## config.mk

```make
export PLATFORM = ihp-sg13g2
export DESIGN_NAME = imem_boot_loader_flat
export DESIGN_NICKNAME = d
export VERILOG_FILES = /design/src/rtl/boot_pkg.sv /design/src/rtl/imem_boot_loader_if.sv /design/src/rtl/boot_word_packer.sv /design/src/rtl/imem_boot_loader.sv /design/src/flat_wrapper.sv
export SDC_FILE = /design/constraint.sdc
export NUM_CORES = 1
export LEC_CHECK = 0
export ABC_AREA = 1
export BUFFER_PORTS_ARGS = -buffer_cell sg13g2_buf_2
export CORE_ASPECT_RATIO = 0.9
export CORE_MARGIN = 17
export CORE_UTILIZATION = 58
export DETAILED_ROUTE_END_ITERATION = 7
export PLACE_DENSITY = 0.83
export SETUP_SLACK_MARGIN = 0.02
export SLEW_MARGIN = 0
export SYNTH_ARGS = -nofsm -noshare
export SYNTH_HDL_FRONTEND = slang
export SYNTH_SLANG_ARGS = --single-unit
```

## constraint.sdc

```tcl
create_clock -name clk -period 2.1 [get_ports clk]
set_input_delay 0.105 -clock clk [delete_from_list [all_inputs] [get_ports clk]]
set_output_delay 0.105 -clock clk [all_outputs]
set_load 0.05 [all_outputs]
```

## src/rtl/boot_pkg.sv

```systemverilog
// Shared types and constants for the imem boot loader.
package boot_pkg;

  localparam int unsigned BOOT_LEN_BYTES = 2;
  localparam int unsigned BYTES_PER_WORD = 4;
  localparam int unsigned LEN_W          = 8 * BOOT_LEN_BYTES;
  localparam int unsigned WORD_W         = 8 * BYTES_PER_WORD;

  typedef enum logic [2:0] {
    LEN_HI,
    LEN_LO,
    DATA,
    CHK,
    DONE,
    ERROR
  } boot_state_e;

endpackage

```

## src/rtl/imem_boot_loader_if.sv

```systemverilog
// Boot byte stream (valid/ready) plus imem write port, grouped for the loader.
interface imem_boot_loader_if #(
  parameter int unsigned ADDR_W = 8
);

  logic              in_valid;
  logic [7:0]        in_data;
  logic              in_ready;
  logic              imem_we;
  logic [ADDR_W-1:0] imem_addr;
  logic [31:0]       imem_wdata;

  modport slave (
    input  in_valid,
    input  in_data,
    output in_ready,
    output imem_we,
    output imem_addr,
    output imem_wdata
  );

  modport master (
    output in_valid,
    output in_data,
    input  in_ready,
    input  imem_we,
    input  imem_addr,
    input  imem_wdata
  );

endinterface

```

## src/rtl/boot_word_packer.sv

```systemverilog
// Packs accepted bytes MSB-first into 32-bit words; flags the completing byte combinationally.
module boot_word_packer
  import boot_pkg::*;
(
  input  logic              clk,
  input  logic              reset,
  input  logic              byte_valid,
  input  logic [7:0]        byte_data,
  output logic              word_valid_c,
  output logic [WORD_W-1:0] word_c
);

  localparam int unsigned CNT_W   = 2;
  localparam int unsigned SHIFT_W = WORD_W - 8;

  logic [CNT_W-1:0]   cnt;
  logic [SHIFT_W-1:0] shift;

  assign word_valid_c = byte_valid && (cnt == CNT_W'(BYTES_PER_WORD - 1));
  assign word_c       = {shift, byte_data};

  // Counter wraps naturally after the fourth byte of each word
  always_ff @(posedge clk) begin
    if (reset) begin
      cnt   <= '0;
      shift <= '0;
    end else if (byte_valid) begin
      cnt   <= cnt + CNT_W'(1);
      shift <= {shift[SHIFT_W-9:0], byte_data};
    end
  end

endmodule

```

## src/rtl/imem_boot_loader.sv

```systemverilog
// Boot loader: parses a length-prefixed byte image into imem and holds the core in reset until done.
// Optional trailing XOR checksum byte enabled by BOOT_CHECKSUM_EN.
module imem_boot_loader
  import boot_pkg::*;
#(
  parameter int unsigned ADDR_W = 8,
  parameter int unsigned DEPTH  = 256
) (
  input  logic                clk,
  input  logic                reset,
  imem_boot_loader_if.slave   bus,
  output logic                core_reset,
  output logic                done,
  output logic                error
);

  boot_state_e       state, state_d;
  logic [LEN_W-1:0]  len, len_d;
  logic [LEN_W-1:0]  widx, widx_d;
  logic [LEN_W-1:0]  full_len;
  logic              we, we_d;
  logic [ADDR_W-1:0] addr, addr_d;
  logic [31:0]       wdata, wdata_d;
  logic              core_reset_d, done_d, error_d;
  logic              xfer;
  logic              word_valid_c;
  logic [WORD_W-1:0] word_c;
`ifdef BOOT_CHECKSUM_EN
  logic [7:0]        csum, csum_d;
`endif

  assign bus.in_ready   = (state == LEN_HI) || (state == LEN_LO) ||
                          (state == DATA)   || (state == CHK);
  assign xfer           = bus.in_valid && bus.in_ready;
  assign full_len       = {len[LEN_W-1 -: 8], bus.in_data};
  assign bus.imem_we    = we;
  assign bus.imem_addr  = addr;
  assign bus.imem_wdata = wdata;

  boot_word_packer u_packer (
    .clk          (clk),
    .reset        (reset),
    .byte_valid   (xfer && (state == DATA)),
    .byte_data    (bus.in_data),
    .word_valid_c (word_valid_c),
    .word_c       (word_c)
  );

  always_ff @(posedge clk) begin
    if (reset) begin
      state      <= LEN_HI;
      len        <= '0;
      widx       <= '0;
      we         <= 1'b0;
      addr       <= '0;
      wdata      <= '0;
      core_reset <= 1'b1;
      done       <= 1'b0;
      error      <= 1'b0;
`ifdef BOOT_CHECKSUM_EN
      csum       <= '0;
`endif
    end else begin
      state      <= state_d;
      len        <= len_d;
      widx       <= widx_d;
      we         <= we_d;
      addr       <= addr_d;
      wdata      <= wdata_d;
      core_reset <= core_reset_d;
      done       <= done_d;
      error      <= error_d;
`ifdef BOOT_CHECKSUM_EN
      csum       <= csum_d;
`endif
    end
  end

  // Next-state and registered-output logic
  always_comb begin
    state_d      = state;
    len_d        = len;
    widx_d       = widx;
    we_d         = 1'b0;
    addr_d       = addr;
    wdata_d      = wdata;
    done_d       = done;
    error_d      = error;
    // core is released one cycle after done becomes visible
    core_reset_d = core_reset && !done;
`ifdef BOOT_CHECKSUM_EN
    csum_d       = csum;
`endif

    case (state)
      LEN_HI: begin
        if (xfer) begin
          len_d[LEN_W-1 -: 8] = bus.in_data;
          state_d             = LEN_LO;
        end
      end
      LEN_LO: begin
        if (xfer) begin
          len_d = full_len;
          if (full_len == '0) begin
`ifdef BOOT_CHECKSUM_EN
            state_d = CHK;
`else
            state_d = DONE;
            done_d  = 1'b1;
`endif
          end else if (32'(full_len) > DEPTH) begin
            state_d = ERROR;
            error_d = 1'b1;
          end else begin
            state_d = DATA;
          end
        end
      end
      DATA: begin
        if (xfer) begin
`ifdef BOOT_CHECKSUM_EN
          csum_d = csum ^ bus.in_data;
`endif
          if (word_valid_c) begin
            we_d    = 1'b1;
            addr_d  = ADDR_W'(widx);
            wdata_d = word_c;
            widx_d  = widx + LEN_W'(1);
            if ((widx + LEN_W'(1)) == len) begin
`ifdef BOOT_CHECKSUM_EN
              state_d = CHK;
`else
              state_d = DONE;
              done_d  = 1'b1;
`endif
            end
          end
        end
      end
`ifdef BOOT_CHECKSUM_EN
      CHK: begin
        if (xfer) begin
          if (bus.in_data == csum) begin
            state_d = DONE;
            done_d  = 1'b1;
          end else begin
            state_d = ERROR;
            error_d = 1'b1;
          end
        end
      end
`endif
      DONE:    state_d = DONE;
      ERROR:   state_d = ERROR;
      default: state_d = ERROR;
    endcase
  end

endmodule
```

## src/flat_wrapper.sv

```systemverilog
// flat-port wrapper written by rule: the top's interface ports become plain ports
module imem_boot_loader_flat import boot_pkg::*;
#(
  parameter int unsigned ADDR_W = 8,
  parameter int unsigned DEPTH  = 256
)
  (clk, reset, core_reset, done, error, bus_in_valid, bus_in_data, bus_in_ready, bus_imem_we, bus_imem_addr, bus_imem_wdata);
  imem_boot_loader_if #(.ADDR_W(ADDR_W)) bus_i ();
  input  logic clk;
  input  logic reset;
  output logic core_reset;
  output logic done;
  output logic error;
  input wire logic [$bits(bus_i.in_valid)-1:0] bus_in_valid;
  input wire logic [$bits(bus_i.in_data)-1:0] bus_in_data;
  output wire logic [$bits(bus_i.in_ready)-1:0] bus_in_ready;
  output wire logic [$bits(bus_i.imem_we)-1:0] bus_imem_we;
  output wire logic [$bits(bus_i.imem_addr)-1:0] bus_imem_addr;
  output wire logic [$bits(bus_i.imem_wdata)-1:0] bus_imem_wdata;
  assign bus_i.in_valid = bus_in_valid;
  assign bus_i.in_data = bus_in_data;
  assign bus_in_ready = bus_i.in_ready;
  assign bus_imem_we = bus_i.imem_we;
  assign bus_imem_addr = bus_i.imem_addr;
  assign bus_imem_wdata = bus_i.imem_wdata;
  imem_boot_loader #(.ADDR_W(ADDR_W), .DEPTH(DEPTH)) u_core (.clk(clk), .reset(reset), .bus(bus_i), .core_reset(core_reset), .done(done), .error(error));
endmodule
```

Word level (Yosys, flattened, before mapping)
Cells that the tools add are included.
{"block": "classes", "addsub": 2, "n_mul": 0, "div": 0, "order_cmp": 1, "eq_ne": 12, "shift": 0, "muxes": 17, "bitwise_logic": 4, "n_reduce_logical": 18}
{"operator": "two-way mux 3 bit", "count": 7}
{"operator": "adder 16 x 1 -> 16 bit, second input constant", "count": 1}
{"operator": "== test 16 bit", "count": 1}
{"operator": "> comparator 16 x 9 -> 1 bit, second input constant", "count": 1}
{"operator": "zero test 16 bit", "count": 1}
{"operator": "case mux 8 bit (2 select lines)", "count": 1}
{"operator": "case mux 3 bit (4 select lines)", "count": 1}
{"operator": "two-way mux 8 bit", "count": 1}
{"operator": "== test 3 x 2 -> 1 bit, second input constant", "count": 2}
{"operator": "two-way mux 1 bit", "count": 6}
{"operator": "!= test 2 x 1 -> 1 bit, second input constant", "count": 3}
{"operator": "!= test 2 bit, second input constant", "count": 3}
{"operator": "AND reduction 3 bit", "count": 2}
{"operator": "AND reduction 6 bit", "count": 1}
{"operator": "AND reduction 5 bit", "count": 1}
{"operator": "logical AND 1 bit", "count": 4}
{"operator": "NOT 1 bit", "count": 4}
{"operator": "AND reduction 4 bit", "count": 1}
{"operator": "== test 3 x 1 -> 1 bit, second input constant", "count": 1}
{"operator": "== test 3 bit, second input constant", "count": 1}
{"operator": "zero test 3 bit", "count": 1}
{"operator": "logical OR 1 bit", "count": 3}
{"operator": "OR reduction 3 bit", "count": 1}
{"operator": "adder 2 x 1 -> 2 bit, second input constant", "count": 1}
{"operator": "other kinds (5)", "count": 5}
{"block": "word_totals", "ff_bits": 105, "latch_bits": 0, "mem_bits_rw": 0, "rom_bits": 0, "inputBits": 11, "output_inout_bits": 45, "mem_count": 0}

Logic depth before layout (Yosys ltp)
Gate-level depths: netlist of the first run.
{"block": "depth", "ltp_word": 10, "depth_mapped": 19}

By module
A second synthesis of the first run with hierarchy kept.
{"block": "hier_totals", "cells_unflattened": 592, "hier_area_um2": 9569.1}
{"module": "imem_boot_loader", "instances": 1, "cells_each": 467, "area_each_um2": 7030.8}
{"module": "boot_word_packer", "instances": 1, "cells_each": 125, "area_each_um2": 2538.3}

Worst setup path before layout of the first run
OpenSTA, ideal clock, no wires.
{"block": "synth_timing", "kind": "flip-flop to flip-flop", "startpoint": "reg u_core.widx[1]", "endpoint": "reg u_core.state[0]", "setup_time_ns": 0.120, "arrival_time_ns": 1.629, "required_ns": 1.980, "path_slack_ns": 0.351, "path_stages_with_launch": 17, "n_path_buf": 1, "path_cell_list": "dfrbpq_1 > buf_8 > nand3_1 > nor3_2 > nand4_1 > nor3_2 > nand4_1 > nor2_2 > nand3_1 > nand2_2 > nand2_2 > nand2_1 > nand3_1 > nand2_2 > nand2_2 > nand2_2 > nor2b_2"}
{"block": "synth_via", "elab_chain_len": 4}
{"element": "start, declared", "line": "imem_boot_loader.sv:19", "source": "logic [LEN_W-1:0] widx, widx_d;"}
{"element": "start signal, assigned", "line": "imem_boot_loader.sv:66", "source": "widx <= widx_d;"}
{"element": "adder 16 x 1 -> 16 bit", "line": "imem_boot_loader.sv:130", "source": "if ((widx + LEN_W'(1)) == len) begin"}
{"element": "== test 16 bit", "line": "imem_boot_loader.sv:130"}
{"element": "!= test 2 bit (no line)"}
{"element": "AND reduction 5 bit (no line)"}
{"element": "end signal, assigned", "line": "imem_boot_loader.sv:64", "source": "state <= state_d;"}
{"element": "end, declared", "line": "imem_boot_loader.sv:17", "source": "boot_state_e state, state_d;"}
Every way passes these cells.
A chain may end at the register's enable or synchronous reset.

Worst setup path after layout of the first run
Ends and elaborated chain as after synthesis.

==> impl_summary.txt, run 1 <==
----------------------------------------------------
[Outcome]
  Status ... complete, but fails checks
  Violations in the final reports ... fanout limit, setup timing

[Timing]
  Max Slew Vio Count ... 0
  Share of the clock period used by the worst path after layout ... 100.8%
  Final number of hold-violating endpoints ... 0
  Final TNS setup ... -0.01720 ns
  Transition time at the pin with the least slew margin ... 0.4738 ns
  Max-fanout violation count ... 1
  Final count of negative-setup-slack endpoints ... 1
  Unrepaired setup endpoints after global routing ... yes
  Worst Slack Setup Final ... -0.01720 ns
  Clock Skew ... between 0.007 and 0.008 ns
  Post-route minimum period ... between 2 and 2.5 ns
  Achievable Freq ... 0.4723 GHz
  Post-route worst hold slack ... around 0.13 ns
  Relative slew slack ... between 80% and 90%

[Setup path]
  Gate family responsible for the most delay along the worst path ... simple AND/OR/NAND/NOR gates
  Crit start category ... flip-flop
  Slowest cell delay on critical path ... 0.23 ns
  Most numerous cell on the critical path ... sg13g2_nand2_2
  Count of buffer and inverter cells on the critical path ... 1
  CP max FO ... 5
  Crit path capture type ... flip-flop
  Critical setup path kind ... reg2reg
  CP Cell Sequence ... nand3_1 -> nor3_2 -> nand4_1 -> nor3_2 -> nand4_1 -> buf_1 -> xnor2_1 -> xnor2_1 -> nor2b_1 -> nand3_1 -> nand2_2 -> nand2_2 -> nand2_2 -> nor2b_2
  Critical path data required time ... 2.33 ns
  Crit path max-delay cell type ... sg13g2_nand4_1
  Critical path data arrival time ... 2.34 ns

[Power and ir drop]
  Overall power consumption ... roughly 4.1 mW
  Max IR drop VDD ... 0.003595 V
  Static leakage ... roughly 300 nW
  Total power divided by cell area ... between 300 and 400 mW/mm^2

[Cells and area]
  Post-route design area ... 0.01063 sq mm
  Final Instance Count excl. Fillers ... 739
  Fraction of layout instances using a drive strength above 1 ... between 10% and 20%
  Fin nets ... 745
  N_diodes ... 0
  Synth-to-layout area growth ... 23.02%

[Floorplanning]
  Cell Rows ... 30
  Tapcell Cnt ... 0
  Area of the die ... 0.02436 sq mm
  Starting density of the core ... around 59%
  Core area ... 0.01453 sq mm
  Height of the die ... 149.8 um
  Io pins ... 56
  Die X ... 162.6 um

[Synthesis]
  Portion of the post-synthesis area used by sequential elements ... 59.56%
  Cell area after synthesis ... around 0.0086 sq mm
  Number of register bits inferred by synthesis ... 105
  Avg Synthesized Cell Area ... between 15 and 20 sq um
  Share of the synthesized area in the top cell type ... 59.56%
  Post-synth cell types ... 24
  Cells after Synth ... 524
  Cell accounting for the most synthesized area ... sg13g2_dfrbpq_1
  Largest cells by area after synthesis ... sg13g2_dfrbpq_1, sg13g2_o21ai_1, sg13g2_nand2_1, sg13g2_a21oi_1, sg13g2_inv_1
  Warnings, synthesis ... 1

[Placed design]
  Total instance count after detailed placement ... 689
  HPWL after DPL ... 11,970 um
  Area after detailed placement ... between 0.009 and 0.01 sq mm
  Count of buffers from port buffering ... 55
  GP Congestion ... 0.5555

[Hold path]
  Path type of the worst min-delay path ... in2reg

[CTS]
  Clock latency reported for the late side of the worst-skew pair ... 0.35 ns
  Clock tree buffer depth ... 2
  CTS tree ... built
  Root buf cell ... sg13g2_buf_4
  H-tree Lvls ... 4
  Clock sinks ... 105
  Worst-path clk slew ... 0.04 ns
  Number of buffers inserted during clock tree synthesis ... 17

[Routing]
  Routed via count divided by cell count ... ~5.5
  Detailed-routed wire length on Metal3 ... 6758 um
  Remaining routing DRC violations ... 0
  Post-Route WL ... 15,790 um
  DRC marker count from the first detailed-route iteration ... 236
  Detailed-routing wirelength on Metal2 ... 8380 um
  Routed wire length on Metal4 ... 655 um
  WL/cell ... 21.37 um
  Number of search-and-repair iterations in the first detailed-routing pass ... 4
  Vias after detailed routing ... a little over 4,000
  Antenna-violating nets left ... 0

[GRT]
  Number of global-route vias before repair ... 3,960
  Most congested layer reported by global routing ... Metal2
  Metal4 track demand over resource ... 0.1724%
  Total GRT Usage ... 8.999%
  Largest net degree at the start of global routing ... 17
  Metal3 Usage GRT ... ~14%
  First-pass GRT wire length ... 24,750 um
  Metal2 routing resource usage after global routing ... 23.18%
  Grt total ovfl ... 0
  Number of antenna violations at the first check in global routing ... 0

[Job]
  Maximum capacitance violations ... 0

----------------------------------------------------
final cells by class:
type / count / area [sq um]
multi-input combinational: 326 / 2919
inverter: 65 / 353.8
tie: 105 / 762.0
fill: 677 / 3908
timing repair buffer: 114 / 1011
sequential: 105 / 5149
clock buffer: 17 / 391.9
clock inverter: 7 / 38.10
metrics by stage:
stage / util [%] / worst slack [ns]
floorplan: - / 0.3514
global placement: 68.14 / 0.1702
detailed placement: 68.14 / 0.04248
CTS: 71.94 / 0.03118
global route: 73.11 / -0.1580
finish: 73.11 / -0.01720
cells by family after synthesis:
family	share of synthesized area, %
xor+xnor	2.521
other cells	0.08403
flops	59.56
compound gates	15.31
buf+inv	6.744
simple gates	15.78
cell usage in the layout, fill, tap and decap left out, types with 2 or more instances in the layout:
cell	netlist	routed
sg13g2_a21oi_1	45	44
sg13g2_a22oi_1	2	2
sg13g2_buf_1	25	49
sg13g2_buf_2	0	56
sg13g2_buf_8	2	16
sg13g2_dfrbpq_1	105	102
sg13g2_dfrbpq_2	0	3
sg13g2_dlygate4sd3_1	0	9
sg13g2_inv_1	65	72
sg13g2_nand2_1	97	96
sg13g2_nand2_2	5	6
sg13g2_nand2b_1	5	5
sg13g2_nand3_1	19	19
sg13g2_nand3b_1	2	2
sg13g2_nand4_1	8	8
sg13g2_nor2_1	15	15
sg13g2_nor2b_1	5	5
sg13g2_nor3_1	4	3
sg13g2_nor3_2	3	4
sg13g2_o21ai_1	97	97
sg13g2_tiehi	1	105
sg13g2_xnor2_1	13	13
sg13g2_xor2_1	2	2
per-layer routing:
metal   share of wire, %  vias up
Metal1                 -     2113
Metal2                53     1800
Metal3                43      121
Metal4               4.1        0
Metal5                 0        -
repair_timing:
item	CTS	global route
setup buffers	0	17
gates resized for setup	1	5
pin swaps	0	8
hold endpoints to repair	13	4
hold buffers	7	2
endpoints found under the setup margin	1	4
final timing paths:
| path | from | to | slack, ns | cells after the start |
|---|---|---|---|---|
| worst max register to register | u_core.widx[1] | u_core.state[0] | -0.02 | 14 |
| worst min-delay path | bus_in_valid | u_core.state[2] | 0.13 | 5 |
| worst max-delay path | u_core.widx[1] | u_core.state[0] | -0.02 | 14 |
| worst min register to register | u_core.bus.imem_wdata[27] | u_core.bus.imem_wdata[27] | 0.29 | 2 |
synth_stat cells (all sizes together):
cell type,instances
a21o,1
a21oi,45
a22oi,2
buf,27
dfrbpq,105
inv,65
nand2,102
nand2b,5
nand3,19
nand3b,2
nand4,8
nor2,16
nor2b,6
nor3,7
nor4,1
o21ai,97
tiehi,1
xnor2,13
xor2,2
where the power goes:
part / internal, mW / total, mW / switching (mW)
logic: 0.0880 / 0.256 / 0.168
clock network: 0.586 / 1.06 / 0.478
registers: 2.78 / 2.81 / 0.0264
registers in the layout, summed over array words and instances (netlist names):
| signal | flops |
|---|---|
| u_core.bus.imem_addr | 8 |
| u_core.bus.imem_wdata | 32 |
| u_core.bus.imem_we | 1 |
| u_core.core_reset | 1 |
| u_core.done | 1 |
| u_core.error | 1 |
| u_core.len | 16 |
| u_core.state | 3 |
| u_core.u_packer.cnt | 2 |
| u_core.u_packer.shift | 24 |
| u_core.widx | 16 |
tightest hold or removal path, delay by kind of cell:
kind,cells,cell delay (ns)
buffers and inverters,2,0.13
AO/OA/AOI/OAI,1,0.11
AND/OR/NAND/NOR,2,0.10
Note: power is estimated with default switching activity, not from simulation.
==> run 2: changes to the inputs <==
--- a/config.mk
+++ b/config.mk
@@ -9,11 +9,12 @@
 export BUFFER_PORTS_ARGS = -buffer_cell sg13g2_buf_2
 export CORE_ASPECT_RATIO = 0.9
 export CORE_MARGIN = 17
-export CORE_UTILIZATION = 58
+export CORE_UTILIZATION = 51
 export DETAILED_ROUTE_END_ITERATION = 7
-export PLACE_DENSITY = 0.83
+export PLACE_DENSITY = 0.73
 export SETUP_SLACK_MARGIN = 0.02
 export SLEW_MARGIN = 0
 export SYNTH_ARGS = -nofsm -noshare
 export SYNTH_HDL_FRONTEND = slang
+export SYNTH_HIERARCHICAL = 1
 export SYNTH_SLANG_ARGS = --single-unit
==> impl_summary.txt, run 2 <==
----------------------------------------------------
[Power and ir drop]
  Clock power share ... approximately 31%
  Register share of total power ... a little under three fifths
  Net switching power ... 1.162 mW
  Max IR drop VDD ... 0.008855 V
  Cell Int Power ... 4.422 mW
  Relative contribution of combinational cells to total power ... 13.8%
  Switching share of power ... between 20% and 30%
  Total power divided by cell area ... about 480 mW/mm^2
  Static leakage ... between 400 and 500 nW

[GRT]
  Metal2 routing resource usage after global routing ... a little under a fifth
  Largest net degree at the start of global routing ... 17
  Total GRT Usage ... 7.661%
  Metal4 track demand over resource ... less than 1%
  Number of global-route vias before repair ... 4,254
  Number of antenna violations at the first check in global routing ... 0
  Metal3 Usage GRT ... 12.50%
  Grt total ovfl ... 0
  Most congested layer reported by global routing ... Metal2
  First-pass GRT wire length ... between 20,000 and 30,000 um

[Cells and area]
  Fin nets ... between 800 and 900
  Synth-to-layout area growth ... 21.10%
  Fraction of layout instances using a drive strength above 1 ... 16.54%
  Most frequent standard cell in the layout excluding fill and tap cells ... sg13g2_tiehi
  Post-route design area ... 0.01159 sq mm
  # fillers ... just over 900
  N_diodes ... 0
  Number of flip-flops in the largest register ... 32
  Commonest non-fill, non-tap cells in the layout ... sg13g2_tiehi, sg13g2_dfrbpq_1, sg13g2_inv_1, sg13g2_a21oi_1, sg13g2_o21ai_1

[Synthesis]
  Share of the synthesized area in the top cell type ... 53.75%
  Main synth FF type ... sg13g2_dfrbpq_1
  Largest cells by area after synthesis ... sg13g2_dfrbpq_1, sg13g2_a21oi_1, sg13g2_o21ai_1, sg13g2_nand2_1, sg13g2_nor3_2
  Cell area after synthesis ... around 0.0096 sq mm
  Cells after Synth ... around 590
  Main combinational cell family by area after synthesis ... simple AND/OR/NAND/NOR gates
  Post-synth cell types ... 25
  Cell accounting for the most synthesized area ... sg13g2_dfrbpq_1
  Synthesized-area fraction occupied by ao, oa, aoi and oai cells ... between 10% and 20%
  Most common cell in the netlist ... sg13g2_dfrbpq_1
  Post-synth top cells ... sg13g2_dfrbpq_1, sg13g2_a21oi_1, sg13g2_inv_1, sg13g2_o21ai_1, sg13g2_nand2_1
  Share of the synthesized netlist area taken by xor and xnor gates ... 1.669%
  Number of register bits inferred by synthesis ... 105
  Warnings, synthesis ... 5
  Portion of the post-synthesis area used by sequential elements ... around 54%
  Avg Synthesized Cell Area ... 16.16 sq um
  Portion of netlist area occupied by mux cells ... 0%
  Post-synthesis simple-gate area fraction ... 20.35%

[Setup path]
  Crit start category ... flip-flop
  Worst R2R End ... u_core/state[1]
  Critical setup path kind ... reg2reg
  Origin of the worst setup path ... u_core/widx[1]
  Crit path capture type ... flip-flop
  Depth of the most critical reg-to-reg path ... 13
  Critical path data required time ... ~2.3 ns
  Beginning of the worst register-to-register path ... u_core/widx[1]
  CP max FO ... 4
  Worst setup slack for register-to-register paths ... slightly above 0.08 ns
  Critical path data arrival time ... around 2.2 ns

[Timing]
  Relative slew slack ... 89.24%
  Clock Skew ... around 0.0069 ns
  Unrepaired setup endpoints after global routing ... yes
  Achievable Freq ... 0.4954 GHz
  Share of the clock period used by the worst path after layout ... around 96%
  Final number of hold-violating endpoints ... 0
  Transition time at the pin with the least slew margin ... roughly 0.27 ns
  Worst Slack Setup Final ... 0.08148 ns
  Post-route minimum period ... approximately 2 ns
  Max-fanout violation count ... 1
  Final count of negative-setup-slack endpoints ... 0
  Max Slew Vio Count ... 0

[CTS]
  Root buf cell ... sg13g2_buf_8
  CTS tree ... built
  Clock tree buffer depth ... 2
  Clock sinks ... between 100 and 150
  H-tree Lvls ... 4
  Clock latency reported for the late side of the worst-skew pair ... 0.30 ns
  Number of buffers inserted during clock tree synthesis ... 17
  Worst-path clk slew ... 0.03 ns

[Routing]
  Post-Route WL ... approximately 16,000 um
  Detailed-routed wire length on Metal3 ... 7343 um
  Remaining routing DRC violations ... 0
  Vias after detailed routing ... approximately 4,300
  Routed wire length on Metal4 ... 422 um
  Routed via count divided by cell count ... 5.404
  Number of search-and-repair iterations in the first detailed-routing pass ... 4
  Detailed-routing wirelength on Metal2 ... 8647 um
  DRC marker count from the first detailed-route iteration ... 198
  WL/cell ... 20.57 um
  Antenna-violating nets left ... 0

[Outcome]
  Status ... complete, but fails checks
  Violations in the final reports ... fanout limit

[Floorplanning]
  Height of the die ... 164.0 um
  Cell Rows ... 33
  Core area ... 0.01796 sq mm
  Tapcell Cnt ... 0
  Io pins ... 56
  Starting density of the core ... a little over half
  Area of the die ... 0.02925 sq mm
  Die X ... 178.4 um

[Placed design]
  HPWL after DPL ... 12,560 um
  Placement Setup Slack ... approximately 0.090 ns
  Count of buffers from port buffering ... 55
  GP Congestion ... between 0.4 and 0.5
  Area after detailed placement ... 0.01069 sq mm

[Hold path]
  Terminating pin of the worst hold path ... u_core/error
  Path type of the worst min-delay path ... in2reg
  Min-Delay Startpoint ... bus_in_valid
  Hold path depth ... 3

[Job]
  Maximum capacitance violations ... 0

----------------------------------------------------
[run 2: power groups by stage]
stage / Clock, mW / Sequential [mW] / Combinational (mW)
after global routing: 1.83 / 3.10 / 0.848
after CTS: 1.76 / 3.09 / 0.745
final: 1.72 / 3.09 / 0.773
after global placement: 0 / 3.11 / 0.716
after detailed placement: 0 / 3.11 / 0.740
after floorplan: 0 / 3.11 / 0.633
[run 2: cell type report]
class                   instances  area [sq um]  share of cell area, %
inverters                      74         431.8                  3.726
flip-flops and latches        105          5149                  44.43
tie cells                     105         762.0                  6.576
clock inverters                 7         38.10                 0.3288
multi-input cells             373          3491                  30.12
clock buffers                  17         749.3                  6.466
repair buffers                117         967.1                  8.345
[run 2: repair_timing]
item | CTS | global route
endpoints found under the setup margin | 0 | 4
hold buffers | 0 | 0
gates resized for setup | 0 | 8
setup buffers | 0 | 12
[run 2: metal layers]
metal	share of wire (%)	vias up
Metal2	53	1929
Metal5	0	-
Metal4	2.6	0
Metal3	45	80
Metal1	-	2303
[run 2: critical path, stage by stage (launching register included)]
cell and delay [ns]:
sg13g2_dfrbpq_2 0.19, sg13g2_nand3_1 0.13, sg13g2_nor3_2 0.15, sg13g2_nand4_1 0.19, sg13g2_nor3_2 0.16, sg13g2_nand3_1 0.19
sg13g2_nor3_2 0.20, sg13g2_xnor2_1 0.17, sg13g2_xnor2_1 0.12, sg13g2_nand3_1 0.12, sg13g2_nand2_2 0.07, sg13g2_nand2_2 0.07
sg13g2_nand2_1 0.05, sg13g2_nor2b_1 0.09
[run 2: worst max-delay path by stage]
| stage | end | cells after the start |
|---|---|---|
| floorplan | u_core/state[0] | 13 |
| global placement | u_core/state[0] | 13 |
| detailed placement | u_core/state[0] | 15 |
| CTS | u_core/state[0] | 13 |
| global route | u_core/state[1] | 13 |
| finish | u_core/state[1] | 13 |
[run 2: cell families after synthesis]
| group | after synthesis |
|---|---|
| AND/OR/NAND/NOR | 212 |
| AO/OA/AOI/OAI | 150 |
| buffers and inverters | 112 |
| flip-flops | 105 |
| XOR/XNOR | 11 |
| other | 2 |
[run 2: through the flow]
| stage | instances | power (mW) | hold WS (ns) | TNS (ns) | utilization, % |
|---|---|---|---|---|---|
| 6_report | 798 | 5.584 | 0.02762 | 0 | 64.52 |
| 5_1_grt | 798 | 5.781 | 0.004574 | -0.2273 | 64.52 |
| 2_1_floorplan | 695 | 3.739 | 0.2180 | 0 | - |
| 3_3_place_gp | 762 | 3.822 | 0.2735 | 0 | 59.52 |
| 3_5_place_dp | 762 | 3.854 | 0.2783 | 0 | 59.52 |
| 4_1_cts | 786 | 5.588 | 0.006478 | 0 | 63.90 |
==> run 3: changes to the inputs <==
--- a/config.mk
+++ b/config.mk
@@ -6,7 +6,7 @@
 export NUM_CORES = 1
 export LEC_CHECK = 0
 export ABC_AREA = 1
-export BUFFER_PORTS_ARGS = -buffer_cell sg13g2_buf_2
+export BUFFER_PORTS_ARGS = -buffer_cell sg13g2_buf_4
 export CORE_ASPECT_RATIO = 0.9
 export CORE_MARGIN = 17
 export CORE_UTILIZATION = 51
==> impl_summary.txt, run 3 (synthesis results as in run 2) <==
----------------------------------------------------
[Outcome]
  Status ... complete, but fails checks
  Violations in the final reports ... fanout limit

[Floorplanning]
  Core area ... about 0.018 sq mm
  Area of the die ... slightly below 0.03 sq mm
  Io pins ... 56
  Tapcell Cnt ... 0
  Starting density of the core ... 53.27%
  Cell Rows ... 33
  Height of the die ... about 160 um
  Die X ... roughly 180 um

[GRT]
  Number of antenna violations at the first check in global routing ... 0
  Total GRT Usage ... 8.189%
  First-pass GRT wire length ... 27,790 um
  Number of global-route vias before repair ... about 4,500
  Grt total ovfl ... 0
  Largest net degree at the start of global routing ... 17

[Power and ir drop]
  Max IR drop VDD ... 0.004812 V
  Total power divided by cell area ... 470.9 mW/mm^2
  Static leakage ... 443.6 nW
  Overall power consumption ... 5.625 mW

[Placed design]
  GP Congestion ... between 0.4 and 0.5
  Count of buffers from port buffering ... 55
  HPWL after DPL ... 12,780 um
  Placement Setup Slack ... 0.1258 ns

[Cells and area]
  Fraction of layout instances using a drive strength above 1 ... 16.83%
  Synth-to-layout area growth ... 24.84%
  Fin nets ... 808
  Number of flip-flops in the largest register ... 32
  Most frequent standard cell in the layout excluding fill and tap cells ... sg13g2_tiehi
  # fillers ... about 920
  N_diodes ... 0
  Commonest non-fill, non-tap cells in the layout ... sg13g2_tiehi, sg13g2_dfrbpq_1, sg13g2_inv_1, sg13g2_a21oi_1, sg13g2_o21ai_1

[Setup path]
  Critical path data required time ... 2.27 ns
  CP max FO ... 5
  CP Cell Sequence ... nand3_1 -> nor3_2 -> nand4_1 -> nor3_2 -> nand3_1 -> nor3_2 -> xnor2_1 -> xnor2_1 -> nand3_1 -> nand2_2 -> nand2_2 -> nand2_1 -> nor2b_1
  Slowest cell delay on critical path ... about 0.22 ns
  Worst R2R End ... u_core/state[1]
  Crit path max-delay cell type ... sg13g2_nor3_2
  Depth of the most critical reg-to-reg path ... 13
  Beginning of the worst register-to-register path ... u_core/widx[1]
  Worst setup slack for register-to-register paths ... ~0.085 ns
  Crit start category ... flip-flop
  Critical setup path kind ... reg2reg
  Critical path data arrival time ... 2.19 ns
  Crit path capture type ... flip-flop

[Timing]
  Max Slew Vio Count ... 0
  Unrepaired setup endpoints after global routing ... yes
  Transition time at the pin with the least slew margin ... 0.2966 ns
  Worst Slack Setup Final ... 0.08484 ns
  Final count of negative-setup-slack endpoints ... 0
  Achievable Freq ... 0.4962 GHz
  Post-route minimum period ... 2.015 ns
  Share of the clock period used by the worst path after layout ... 95.96%
  Final number of hold-violating endpoints ... 0
  Relative slew slack ... around nine tenths
  Max-fanout violation count ... 1
  Clock Skew ... 0.01201 ns

[Job]
  Maximum capacitance violations ... 0

[Hold path]
  Hold path depth ... 3
  Path type of the worst min-delay path ... in2reg
  Terminating pin of the worst hold path ... u_core/u_packer/shift[1]
  Min-Delay Startpoint ... bus_in_data[1]

[CTS]
  Clock latency reported for the late side of the worst-skew pair ... 0.30 ns
  Clock tree buffer depth ... 2
  Clock sinks ... 105
  CTS tree ... built
  Number of buffers inserted during clock tree synthesis ... 17
  Worst-path clk slew ... 0.03 ns
  Root buf cell ... sg13g2_buf_8
  H-tree Lvls ... 4

[Routing]
  Number of search-and-repair iterations in the first detailed-routing pass ... 4
  Post-Route WL ... 17,210 um
  Antenna-violating nets left ... 0
  WL/cell ... 21.46 um
  Routed via count divided by cell count ... between 5 and 6
  Vias after detailed routing ... 4,334
  Remaining routing DRC violations ... 0
  DRC marker count from the first detailed-route iteration ... 194

----------------------------------------------------
## run 3: cell types whose count changed in the layout (fill, tap and decap cells not counted), moves of 2 or more
| cell | before | now |
|---|---|---|
| sg13g2_buf_2 | 56 | 4 |
| sg13g2_buf_1 | 60 | 58 |
| sg13g2_nand2_1 | 68 | 66 |
| sg13g2_nand2_2 | 5 | 7 |
| sg13g2_dlygate4sd3_1 | 0 | 4 |
| sg13g2_buf_4 | 0 | 55 |
## run 3: how the worst max path moves through the flow
| stage | cells past startpoint | slack [ns] | end | from |
|---|---|---|---|---|
| after CTS | 22 | 0.1 | u_core/state[0] | u_core/widx[0] |
| after floorplan | 13 | 0.25 | u_core/state[0] | u_core/widx[0] |
| final | 13 | 0.08 | u_core/state[1] | u_core/widx[1] |
| after detailed placement | 22 | 0.13 | u_core/state[0] | u_core/widx[0] |
| after global routing | 15 | -0.09 | u_core/state[0] | u_core/widx[1] |
| after global placement | 22 | 0.27 | u_core/state[0] | u_core/widx[0] |
## run 3: repair_timing
item	4_1_cts	5_1_grt
hold buffers	2	2
gates resized for setup	0	11
setup endpoints to repair	0	4
setup buffers	0	11
hold endpoints to repair	4	2
## run 3: report_power, final
part / internal (mW) / total [mW] / switching, mW
Sequential: 2.99 / 3.08 / 0.0913
Clock: 1.15 / 1.73 / 0.581
Combinational: 0.297 / 0.810 / 0.513
Total: 4.44 / 5.62 / 1.18
## run 3: through the flow
stage / hold slack (ns) / setup TNS [ns] / instances / instance area (sq um) / util, %
floorplan: 0.2180 / 0 / 695 / 10320 / -
global placement: 0.2619 / 0 / 763 / 10980 / 61.14
detailed placement: 0.2641 / 0 / 763 / 10980 / 61.14
CTS: 0.001507 / 0 / 789 / 11800 / 65.71
global route: 0.007435 / -0.2948 / 802 / 11950 / 66.51
finish: 0.02648 / 0 / 802 / 11950 / 66.51
## run 3: cell type report
class                           count  area, sq um  area share, %
Clock buffer                       17        749.3          6.273
Tie cell                          105        762.0          6.379
Inverter                           74        431.8          3.615
Sequential cell                   105         5149          43.10
Timing Repair Buffer              121         1321          11.06
Multi-Input combinational cell    373         3495          29.25
Clock inverter                      7        38.10         0.3190
## run 3: layer usage
metal	track usage, %	vias to the layer above	routed length [um]
Metal1	-	2316	-
Metal2	20.57	1929	9135
Metal3	13.01	89	7718
Metal4	0	0	360
Metal5	0	-	0
## run 3: worst max-delay path, delay by kind of cell, from the launching register on
| kind | cells | cell delay, ns |
|---|---|---|
| XOR/XNOR | 2 | 0.30 |
| flip-flops | 1 | 0.20 |
| AND/OR/NAND/NOR | 11 | 1.41 |
